**src/rtl/s_to_p_flex_if.sv**
```systemverilog
// Beat-in / word-out handshake bundle for s_to_p_flex; S_TO_P_FLEX_LAST_EN adds last_a and cnt_b.
// master = upstream/downstream environment, slave = the converter.
interface s_to_p_flex_if #(
    parameter int DATA_W = 6,
    parameter int IN_W   = 1
);
    logic              valid_a;
    logic [IN_W-1:0]   data_a;
    logic              ready_a;
    logic              valid_b;
    logic              ready_b;
    logic [DATA_W-1:0] data_b;

`ifdef S_TO_P_FLEX_LAST_EN
    localparam int CNT_B_W = $clog2(DATA_W / IN_W + 1);
    logic               last_a;
    logic [CNT_B_W-1:0] cnt_b;

    modport master (output valid_a, data_a, last_a, ready_b,
                    input  ready_a, valid_b, data_b, cnt_b);
    modport slave  (input  valid_a, data_a, last_a, ready_b,
                    output ready_a, valid_b, data_b, cnt_b);
`else
    modport master (output valid_a, data_a, ready_b,
                    input  ready_a, valid_b, data_b);
    modport slave  (input  valid_a, data_a, ready_b,
                    output ready_a, valid_b, data_b);
`endif
endinterface

```
**src/rtl/s_to_p_flex.sv**
```systemverilog
// Serial-to-parallel packer: gathers BEATS = DATA_W/IN_W beats into one word (optional early end: S_TO_P_FLEX_LAST_EN).
// Latency: word valid 1 cycle after its final beat is accepted; full throughput, no bubbles.
// Backpressure: only the word-completing beat stalls, while a finished word is still waiting on ready_b.
module s_to_p_flex #(
    parameter int DATA_W    = 6,
    parameter int IN_W      = 1,
    parameter int MSB_FIRST = 0
) (
    input  logic          clk,
    input  logic          rst_n,
    s_to_p_flex_if.slave  bus
);
    localparam int BEATS = DATA_W / IN_W;
    localparam int CNT_W = $clog2(BEATS);
    localparam logic [CNT_W-1:0] LAST_CNT = CNT_W'(BEATS - 1);

    logic [CNT_W-1:0]  cnt;
    logic [CNT_W-1:0]  pos;
    logic [DATA_W-1:0] part;
    logic [DATA_W-1:0] word_nxt;
    logic [DATA_W-1:0] data_q;
    logic              valid_q;
    logic              fin;
    logic              take;

`ifdef S_TO_P_FLEX_LAST_EN
    localparam int CB_W = $clog2(BEATS + 1);
    logic [CB_W-1:0] cnt_q;
    assign fin       = (cnt == LAST_CNT) || bus.last_a;
    assign bus.cnt_b = cnt_q;
`else
    assign fin = (cnt == LAST_CNT);
`endif

    // The completing beat may only land once the previous word has drained.
    assign bus.ready_a = rst_n && (!fin || !valid_q || bus.ready_b);
    assign take        = bus.valid_a && bus.ready_a;
    assign bus.valid_b = valid_q;
    assign bus.data_b  = data_q;

    always_comb begin
        pos      = (MSB_FIRST != 0) ? (LAST_CNT - cnt) : cnt;
        word_nxt = part;
        for (int i = 0; i < BEATS; i++) begin
            if (CNT_W'(i) == pos) begin
                word_nxt[i*IN_W +: IN_W] = bus.data_a;
            end
        end
    end

    always_ff @(posedge clk or negedge rst_n) begin
        if (!rst_n) begin
            cnt     <= '0;
            part    <= '0;
            data_q  <= '0;
            valid_q <= 1'b0;
`ifdef S_TO_P_FLEX_LAST_EN
            cnt_q   <= '0;
`endif
        end else if (take && fin) begin
            // part restarts from zero so an early-ended word leaves its tail bits clear.
            data_q  <= word_nxt;
            valid_q <= 1'b1;
            cnt     <= '0;
            part    <= '0;
`ifdef S_TO_P_FLEX_LAST_EN
            cnt_q   <= CB_W'(cnt) + CB_W'(1);
`endif
        end else begin
            if (take) begin
                cnt  <= cnt + CNT_W'(1);
                part <= word_nxt;
            end
            if (valid_q && bus.ready_b) begin
                valid_q <= 1'b0;
            end
        end
    end
endmodule

```
**src/flat_wrapper.sv**
```systemverilog
// flat-port wrapper written by rule: the top's interface ports become plain ports
module s_to_p_flex_flat 
#(
    parameter int DATA_W    = 6,
    parameter int IN_W      = 1,
    parameter int MSB_FIRST = 0
)
  (clk, rst_n, bus_valid_a, bus_data_a, bus_ready_b, bus_ready_a, bus_valid_b, bus_data_b);
  s_to_p_flex_if #(.DATA_W(DATA_W), .IN_W(IN_W)) bus_i ();
  input  logic clk;
  input  logic rst_n;
  input wire logic [$bits(bus_i.valid_a)-1:0] bus_valid_a;
  input wire logic [$bits(bus_i.data_a)-1:0] bus_data_a;
  input wire logic [$bits(bus_i.ready_b)-1:0] bus_ready_b;
  output wire logic [$bits(bus_i.ready_a)-1:0] bus_ready_a;
  output wire logic [$bits(bus_i.valid_b)-1:0] bus_valid_b;
  output wire logic [$bits(bus_i.data_b)-1:0] bus_data_b;
  assign bus_i.valid_a = bus_valid_a;
  assign bus_i.data_a = bus_data_a;
  assign bus_i.ready_b = bus_ready_b;
  assign bus_ready_a = bus_i.ready_a;
  assign bus_valid_b = bus_i.valid_b;
  assign bus_data_b = bus_i.data_b;
  s_to_p_flex #(.DATA_W(DATA_W), .IN_W(IN_W), .MSB_FIRST(MSB_FIRST)) u_core (.clk(clk), .rst_n(rst_n), .bus(bus_i));
endmodule
```
**config.mk**
```make
export PLATFORM = ihp-sg13g2
export DESIGN_NAME = s_to_p_flex_flat
export DESIGN_NICKNAME = d
export VERILOG_FILES = /design/src/rtl/s_to_p_flex_if.sv /design/src/rtl/s_to_p_flex.sv /design/src/flat_wrapper.sv
export SDC_FILE = /design/constraint.sdc
export NUM_CORES = 1
export LEC_CHECK = 0
export BUFFER_PORTS_ARGS = -buffer_cell sg13g2_buf_1
export CORE_AREA = 25 25 88 91
export DETAILED_ROUTE_END_ITERATION = 16
export DIE_AREA = 0 0 113 116
export GPL_ROUTABILITY_DRIVEN = 1
export RECOVER_POWER = 25
export SYNTH_ARGS = -nofsm -noshare
export SYNTH_HDL_FRONTEND = slang
export SYNTH_SLANG_ARGS = --single-unit
```
**constraint.sdc**
```tcl
create_clock -name clk -period 1.38 [get_ports clk]
set_input_delay 0.207 -clock clk [delete_from_list [all_inputs] [get_ports clk]]
set_output_delay 0.207 -clock clk [all_outputs]
set_load 0.05 [all_outputs]
```
**ihp-sg13g2_excerpts/config.mk**
```make
# Some lines of ihp-sg13g2/config.mk
# The design's config.mk overrides what is set with ?=.
export DONT_USE_CELLS += \
sg13g2_lgcp_1 \
sg13g2_sighold \
sg13g2_slgcp_1 \
sg13g2_dfrbp_2
export MIN_ROUTING_LAYER    ?= Metal2
export MAX_ROUTING_LAYER    ?= Metal5
```
**ihp-sg13g2_excerpts/tech.lef**
```lef
# Some lines of ihp-sg13g2/lef/sg13g2_tech.lef
LAYER Metal2
  TYPE ROUTING ;
  DIRECTION VERTICAL ;
  PITCH 0.48 ;
  WIDTH 0.20 ;
END Metal2
LAYER Metal3
  TYPE ROUTING ;
  DIRECTION HORIZONTAL ;
  PITCH 0.42 ;
  WIDTH 0.20 ;
END Metal3
LAYER Metal4
  TYPE ROUTING ;
  DIRECTION VERTICAL ;
  PITCH 0.48 ;
  WIDTH 0.20 ;
END Metal4
LAYER Metal5
  TYPE ROUTING ;
  DIRECTION HORIZONTAL ;
  PITCH 0.42 ;
  WIDTH 0.20 ;
END Metal5
# Some lines of ihp-sg13g2/lef/sg13g2_stdcell.lef
SITE CoreSite
  CLASS CORE ;
  SIZE 0.48 BY 3.78 ;
END CoreSite
```
**ihp-sg13g2_excerpts/setRC.tcl**
```tcl
# Some lines of ihp-sg13g2/setRC.tcl
# Resistance in kohm and capacitance in pF, per um of wire. Final timing uses extracted values instead.
set_layer_rc -layer Metal2 -resistance 2.53519E-03 -capacitance 1.69121E-04
set_layer_rc -layer Metal3 -resistance 1.54329E-03 -capacitance 1.82832E-04
set_layer_rc -layer Metal4 -resistance 6.31424E-04 -capacitance 1.66454E-04
set_layer_rc -layer Metal5 -resistance 6.84051E-04 -capacitance 8.57431E-05
set_wire_rc -signal -resistance 2.07259E-03 -capacitance 1.73072E-04
set_wire_rc -clock -resistance 2.48603E-03 -capacitance 1.44812E-04
```
**ihp-sg13g2_excerpts/cells.lib**
```liberty
/* Parts of the Liberty data used for synthesis and timing (excerpt, values as in the source).
   Cells: for some kinds of gate, the type with the most total area after synthesis. Some cells of
   the worst setup path after synthesis are included. Delay tables are given for some arcs of that
   path. Where several tables fit an arc's edges, the slowest sets its delay; tables that set no
   delay on this path are left out. Further tables are examples, with their first few index points
   only. Other cells, attributes and tables are omitted. */
/* ihp-sg13g2/lib/sg13g2_stdcell_typ_1p20V_25C.lib */
library (sg13g2_stdcell_typ_1p20V_25C) {
  delay_model : table_lookup;
  capacitive_load_unit (1,pf);
  leakage_power_unit : "1pW";
  time_unit : "1ns";
  voltage_unit : "1V";
  nom_temperature : 25;
  nom_voltage : 1.2;
  operating_conditions (sg13g2_stdcell_typ_1p20V_25C) {
    process : 1;
    temperature : 25;
    voltage : 1.2;
  }
  power_lut_template (POWER_7x7ds1) {
    variable_1 : input_transition_time;
    variable_2 : total_output_net_capacitance;
  }
  lu_table_template (TIMING_DELAY_7x7ds1) {
    variable_1 : input_net_transition;
    variable_2 : total_output_net_capacitance;
  }
  power_lut_template (passive_POWER_7x1ds1) {
    variable_1 : input_transition_time;
  }
  cell (sg13g2_a21o_1) {
    area : 12.7008;
    pin (X) {
      direction : "output";
      function : "((A1*A2)+B1)";
      timing () {
        related_pin : "B1";
        timing_sense : positive_unate;
        timing_type : combinational;
        when : "(A1 * !A2)";
        cell_rise (TIMING_DELAY_7x7ds1) {
          index_1 ("0.0186, 0.0966, 0.174, 0.3294, 0.6408, 1.263, 2.5074");
          index_2 ("0.001, 0.0234, 0.039, 0.0648, 0.108, 0.18, 0.3");
          values ( \
            "0.0528939, 0.119182, 0.162454, 0.234033, 0.353477, 0.552233, 0.883901", \
            "0.0869486, 0.154797, 0.198204, 0.269648, 0.389098, 0.588219, 0.919637", \
            "0.1082, 0.178382, 0.221807, 0.293328, 0.412742, 0.611809, 0.94361", \
            "0.137853, 0.21279, 0.256154, 0.327663, 0.447181, 0.64617, 0.977618", \
            "0.178423, 0.263195, 0.306937, 0.377996, 0.497731, 0.696729, 1.02797", \
            "0.22932, 0.331993, 0.376173, 0.446838, 0.56613, 0.765371, 1.09687", \
            "0.294517, 0.42102, 0.470715, 0.5439, 0.663556, 0.86313, 1.19448" \
          );
        }
      }
    }
    pin (A1) {
      direction : "input";
      capacitance : 0.00271758;
      rise_capacitance : 0.00270998;
      fall_capacitance : 0.00272519;
    }
    pin (A2) {
      direction : "input";
      capacitance : 0.00280734;
      rise_capacitance : 0.00285139;
      fall_capacitance : 0.00276328;
    }
    pin (B1) {
      direction : "input";
      capacitance : 0.00263163;
      rise_capacitance : 0.00269596;
      fall_capacitance : 0.00256731;
    }
  }
  cell (sg13g2_dfrbpq_1) {
    area : 48.9888;
    cell_leakage_power : 510.516;
    pin (Q) {
      direction : "output";
      function : "IQ";
      timing () {
        related_pin : "CLK";
        timing_sense : non_unate;
        timing_type : rising_edge;
        cell_rise (TIMING_DELAY_7x7ds1) {
          index_1 ("0.0186, 0.0966, 0.174, 0.3294, 0.6408, 1.263, 2.5074");
          index_2 ("0.001, 0.0234, 0.039, 0.0648, 0.108, 0.18, 0.3");
          values ( \
            "0.156312, 0.221556, 0.264872, 0.336742, 0.456284, 0.655461, 0.98727", \
            "0.193883, 0.259702, 0.303134, 0.374646, 0.494267, 0.693571, 1.02603", \
            "0.219552, 0.28525, 0.328671, 0.400172, 0.519756, 0.718981, 1.05283", \
            "0.258003, 0.323679, 0.367198, 0.438686, 0.558207, 0.75734, 1.0894", \
            "0.313349, 0.378983, 0.422406, 0.494019, 0.613563, 0.812697, 1.14462", \
            "0.389671, 0.455303, 0.498808, 0.570266, 0.689911, 0.889149, 1.22102", \
            "0.492522, 0.55849, 0.601935, 0.673454, 0.793027, 0.992345, 1.32417" \
          );
        }
      }
    }
    pin (CLK) {
      direction : "input";
      capacitance : 0.00276968;
      rise_capacitance : 0.00296935;
      fall_capacitance : 0.00253673;
      internal_power () {
        rise_power (passive_POWER_7x1ds1) {
          index_1 ("0.0186, 0.0966, 0.174");
          values ( \
            "0.0110468, 0.0106605, 0.0106869" \
          );
        }
      }
    }
    pin (D) {
      direction : "input";
      capacitance : 0.00141962;
      rise_capacitance : 0.00140953;
      fall_capacitance : 0.00142972;
    }
    pin (RESET_B) {
      direction : "input";
      capacitance : 0.00508666;
      rise_capacitance : 0.00509659;
      fall_capacitance : 0.00507838;
    }
    ff (IQ,IQN) {
      clear : "RESET_B'";
      clocked_on : "CLK";
      next_state : "D";
    }
  }
  cell (sg13g2_mux2_1) {
    area : 18.144;
    cell_leakage_power : 246.339;
    pin (X) {
      direction : "output";
      function : "(!S*A0)+(S*A1)";
      internal_power () {
        related_pin : "S";
        rise_power (POWER_7x7ds1) {
          index_1 ("0.0186, 0.0966, 0.174");
          index_2 ("0.001, 0.0234, 0.039");
          values ( \
            "0.00907677, 0.00945737, 0.00948487", \
            "0.00898543, 0.00934673, 0.00940513", \
            "0.00895423, 0.00924473, 0.00930633" \
          );
        }
      }
    }
    pin (A0) {
      direction : "input";
      capacitance : 0.00278055;
      rise_capacitance : 0.00282301;
      fall_capacitance : 0.00273808;
    }
    pin (A1) {
      direction : "input";
      capacitance : 0.00288461;
      rise_capacitance : 0.0029269;
      fall_capacitance : 0.00284232;
    }
    pin (S) {
      direction : "input";
      capacitance : 0.00505031;
      rise_capacitance : 0.00509659;
      fall_capacitance : 0.00500403;
    }
  }
  cell (sg13g2_o21ai_1) {
    area : 9.072;
    cell_leakage_power : 126.64;
    pin (Y) {
      direction : "output";
      function : "!((A1+A2)*B1)";
      timing () {
        related_pin : "A1";
        timing_sense : negative_unate;
        timing_type : combinational;
        cell_rise (TIMING_DELAY_7x7ds1) {
          index_1 ("0.0186, 0.0966, 0.174, 0.3294, 0.6408, 1.263, 2.5074");
          index_2 ("0.001, 0.0234, 0.039, 0.0648, 0.108, 0.18, 0.3");
          values ( \
            "0.0668415, 0.223627, 0.330984, 0.508018, 0.804765, 1.29807, 2.12143", \
            "0.0953483, 0.256032, 0.363672, 0.540956, 0.837477, 1.33134, 2.15476", \
            "0.113884, 0.283765, 0.391799, 0.569293, 0.86581, 1.36012, 2.18272", \
            "0.14018, 0.334521, 0.447091, 0.626565, 0.923634, 1.41808, 2.24234", \
            "0.177062, 0.419033, 0.545726, 0.737104, 1.04045, 1.5361, 2.35958", \
            "0.230108, 0.545586, 0.69841, 0.92049, 1.25197, 1.76604, 2.59242", \
            "0.311662, 0.729801, 0.929623, 1.20332, 1.59581, 2.17108, 3.04503" \
          );
        }
      }
    }
    pin (A1) {
      direction : "input";
      capacitance : 0.00337155;
      rise_capacitance : 0.00346418;
      fall_capacitance : 0.00327892;
    }
    pin (A2) {
      direction : "input";
      capacitance : 0.0033406;
      rise_capacitance : 0.00352754;
      fall_capacitance : 0.00315366;
    }
    pin (B1) {
      direction : "input";
      capacitance : 0.00320963;
      rise_capacitance : 0.00329962;
      fall_capacitance : 0.00311964;
    }
  }
}
```
# The excerpt's cells in the synthesized netlist
[synth_cell_usage] cell="dfrbpq_1" count=15 area_um2=734.8
[synth_cell_usage] cell="mux2_1" count=6 area_um2=108.9
[synth_cell_usage] cell="o21ai_1" count=10 area_um2=90.7
[synth_cell_usage] cell="a21o_1" count=3 area_um2=38.1
[synth_cell_usage] cell="other types (13)" count=38 area_um2=324.8
[synth_cell_usage] cell="all cells" count=72 area_um2=1297.3

# Slew, load and delay along the worst setup path after synthesis
# OpenSTA, ideal clock, no wires.
[synth_path_start] path_kind="reg2reg" launch_clock_arrival_ns=0.0000
[synth_path_arcs] cell="dfrbpq_1" arc="CLK->Q" edges="rise->rise" in_slew_ns=0.0000 load_cap_pF=0.0531 arc_delay_ns=0.2952
[synth_path_arcs] cell="nand2b_1" arc="B->Y" edges="rise->fall" in_slew_ns=0.2223 load_cap_pF=0.0242 arc_delay_ns=0.2182
[synth_path_arcs] cell="o21ai_1" arc="A1->Y" edges="fall->rise" in_slew_ns=0.1697 load_cap_pF=0.0198 arc_delay_ns=0.2553
[synth_path_arcs] cell="and2_1" arc="B->X" edges="rise->rise" in_slew_ns=0.2430 load_cap_pF=0.0027 arc_delay_ns=0.1418
[synth_path_arcs] cell="a21o_1" arc="B1->X" edges="rise->rise" in_slew_ns=0.0312 load_cap_pF=0.0014 arc_delay_ns=0.0596
[synth_path_end] arrival_ns=0.9702 t_required_ns=1.2635 setup_slack_ns=0.2933

==> results.py <==
metrics = {
    "floorplan": {
        "die_area_um2": 13100,
        "die_h_um": 116,
        "n_tap_cell": 0,
        "die_x_um": 113,
        "rows": 17,
        "ios": 13,
        "core-area_um2": 4010,
        "initial_core_util_pct": 32.4,
    },
    "logic_synthesis": {
        "syn_area_um2": 1300,
        "synth_mux_area_share_pct": 8.39,
        "yosysMostFrequentCell": "dfrbpq_1",
        "synthCells": 72,
        "ys_seq_area_share_pct": 56.6,
        "yosysTopAreaCell": "dfrbpq_1",
        "syn_avg_cell_area_um2": 18.0,
        "synthSimpleGateAreaFrac_pct": 16.9,
        "synthXorXnorAreaFrac_pct": 1.12,
        "yosysWarnings": 1,
        "synth-compound-area-share_pct": 14.1,
        "synthTopCellsByCount": "dfrbpq_1, o21ai_1, and2_1",
        "syn_nets": 77,
        "synthTopCellsByArea": "dfrbpq_1, mux2_1, o21ai_1",
        "ys.flop_type": "dfrbpq_1",
        "ys_seq_elements": 15,
        "ys_types": 17,
        "synth_top_area_share_pct": 56.6,
        "synth_comb_area_leader": "simple AND/OR/NAND/NOR gates",
    },
    "routing": {
        "wl_um": 2190,
        "wl_per_cell_um": 23.3,
        "vias": 537,
        "drt_iter0_drc": 73,
        "dr.pass1.iters": 4,
        "ant_nets": 0,
        "route.detailed.drc": 0,
        "avgViaCountPerCell": 5.71,
    },
    "final_layout": {
        "fin_cells": 94,
        "utilization_pct": 36.7,
        "stdcell_area_um2": 1470,
        "fin_nets": 100,
        "diodes": 0,
        "drive_above_1_share_pct": 7.45,
        "fillers": 272,
        "syn_to_final_growth_pct": 13.3,
    },
    "sta": {
        "worst_pin_slew_ns": 0.225,
        "drv_fanout": 0,
        "fin_crit_ns": 1.18,
        "relSlewSlack_pct": 91.0,
        "max_freq_mhz": 846,
        "layout_worst_path_cycle_share_pct": 85.6,
        "drv_slew": 0,
        "rsz0062_at_grt": "false",
        "fin_skew_ns": 0.00649,
        "finalHoldViolCount": 0,
        "setup_viol": 0,
        "fin_tns_setup_ns": 0,
    },
    "grt": {
        "grt-ovfl-total": 0,
        "grt_max_degree": 9,
        "track_usage_pct": 2.58,
        "antenna_found_initial": 0,
        "grt_pass1_vias": 568,
        "grt_first_pass_wirelength_um": 3510,
    },
    "hold_path": {
        "worstHoldPathCells": 3,
        "whs_endpoint": "u_core.bus.valid_b",
        "hp-start": "bus_valid_a",
        "hp-class": "in -> reg",
    },
    "placement": {
        "io_buffer_count": 12,
        "hpwl_um": 1750,
        "place.gp.congestion": 0.477,
        "placed_cell_area_um2": 1400,
        "placed_cells": 87,
    },
    "clocking": {
        "ctsHoldBuffers": 0,
        "clkLatencyLatePin_ns": 0.18,
        "cts.clk_slew.worst_paths_ns": 0.04,
        "cts_tree": "done",
        "cts.path.max_buffers": 2,
        "postCtsResizedCells": 0,
        "htreeDepth": 2,
        "root_buffer": "buf_2",
        "cts_buffers": 5,
        "cts_setup_buffers": 0,
        "clock_sinks": 15,
    },
    "critical_path": {
        "r2r-end": "u_core.bus.data_b[0]",
        "cp.arrival_ns": 0.97,
        "end_kind": "output pin",
        "r2r_setup_slack_ns": 0.30,
        "worstPathCellList": "nand3b_1 -> buf_4 -> o21ai_1 -> inv_1 -> buf_1",
        "crit_path_start_kind": "register",
        "r2r-start": "u_core.cnt[0]",
        "critPathMaxFanout": 7,
        "cpMaxStageDelayCell": "dfrbpq_1",
        "critical_path_required_ns": 1.17,
        "r2r.worst_path.cells": 5,
        "cp_top_family": "buffers and inverters",
        "max_stage_delay_ns": 0.25,
        "critPathBufInv": 3,
        "criticalPathCategory": "reg -> out",
    },
    "power": {
        "ir_drop_uv": 3610,
        "p_total_uw": 1580,
        "power.density_nw_per_um2": 1070,
        "p_leak_uw": 0.162,
    },
    "flow_run": {
        "drv_cap": 0,
    },
    "status": {
        "status": "finished, final reports clean",
    },
}
## layout by cell type, fill, tap and decap left out
| cell type | netlist | routed |
|---|---|---|
| xnor2_1 | 1 | 1 |
| nor3_1 | 3 | 3 |
| nor2_2 | 1 | 1 |
| buf_2 | 1 | 5 |
| inv_1 | 5 | 6 |
| and2_1 | 7 | 7 |
| nand2b_1 | 2 | 2 |
| a21o_1 | 3 | 3 |
| dfrbpq_1 | 15 | 15 |
| nand3_1 | 3 | 3 |
| buf_4 | 0 | 1 |
| a21oi_1 | 6 | 6 |
| nand3b_1 | 1 | 1 |
| nor2_1 | 1 | 1 |
| mux2_1 | 6 | 6 |
| o21ai_1 | 10 | 10 |
| nor2b_1 | 1 | 1 |
| nand2_1 | 6 | 6 |
| buf_1 | 0 | 16 |
## power breakdown
group | total [uW] | internal, uW | switching, uW
combinational | 498 | 183 | 315
sequential | 914 | 841 | 73.4
clock | 163 | 73.5 | 89.6
## worst max path at each step
stage,from,end,depth (start not counted)
global placement,rst_n,u_core.bus.data_b[4],5
global route,u_core.cnt[0],bus_ready_a,5
floorplan,u_core.bus.valid_b,u_core.part[4],4
CTS,u_core.cnt[0],bus_ready_a,4
finish,u_core.cnt[0],bus_ready_a,5
detailed placement,u_core.cnt[0],u_core.bus.data_b[5],4
## state kept, by name, summed over array words and instances (netlist names)
name and count:
u_core.bus.data_b 6, u_core.bus.valid_b 1, u_core.cnt 3, u_core.part 5
## kinds of logic (layout without fill, tap and decap cells)
kind of cell              count (synthesis)  after routing
xor gates and xnor gates                  1              1
DFF                                      15             15
and+or+nand+nor                          25             25
muxes                                     6              6
AOI/OAI and AO/OA                        19             19
buffers and inverters                     6             28
## metrics by stage
step	hold slack [ns]	setup WS (ns)
5_1_grt	0.238	0.0856
6_report	0.244	0.199
2_1_floorplan	0.263	0.293
3_3_place_gp	0.277	0.293
3_5_place_dp	0.276	0.249
4_1_cts	0.238	0.105
## final cells by class
cell class / count / area [um^2] / area share, %
clock inverter: 1 / 5.44 / 0.370
sequential: 15 / 735 / 50.0
timing repair buffer: 17 / 131 / 8.89
multi-input combinational: 51 / 526 / 35.8
clock buffer: 5 / 45.4 / 3.09
inverter: 5 / 27.2 / 1.85
## layer usage
| metal | wire length, um | GRT usage (%) | vias up |
|---|---|---|---|
| Metal5 | 0 | 0 | - |
| Metal4 | 19 | 0 | 0 |
| Metal3 | 943 | 4.17 | 7 |
| Metal2 | 1230 | 6.36 | 224 |
| Metal1 | - | - | 306 |
## worst register-to-register path, stage delays in order (launching register included)
cell      delay (ns)
dfrbpq_1        0.25
nand3b_1        0.13
buf_4           0.11
nor2_2          0.09
and2_1          0.19
mux2_1          0.19
(Power assumes the default switching activity.)
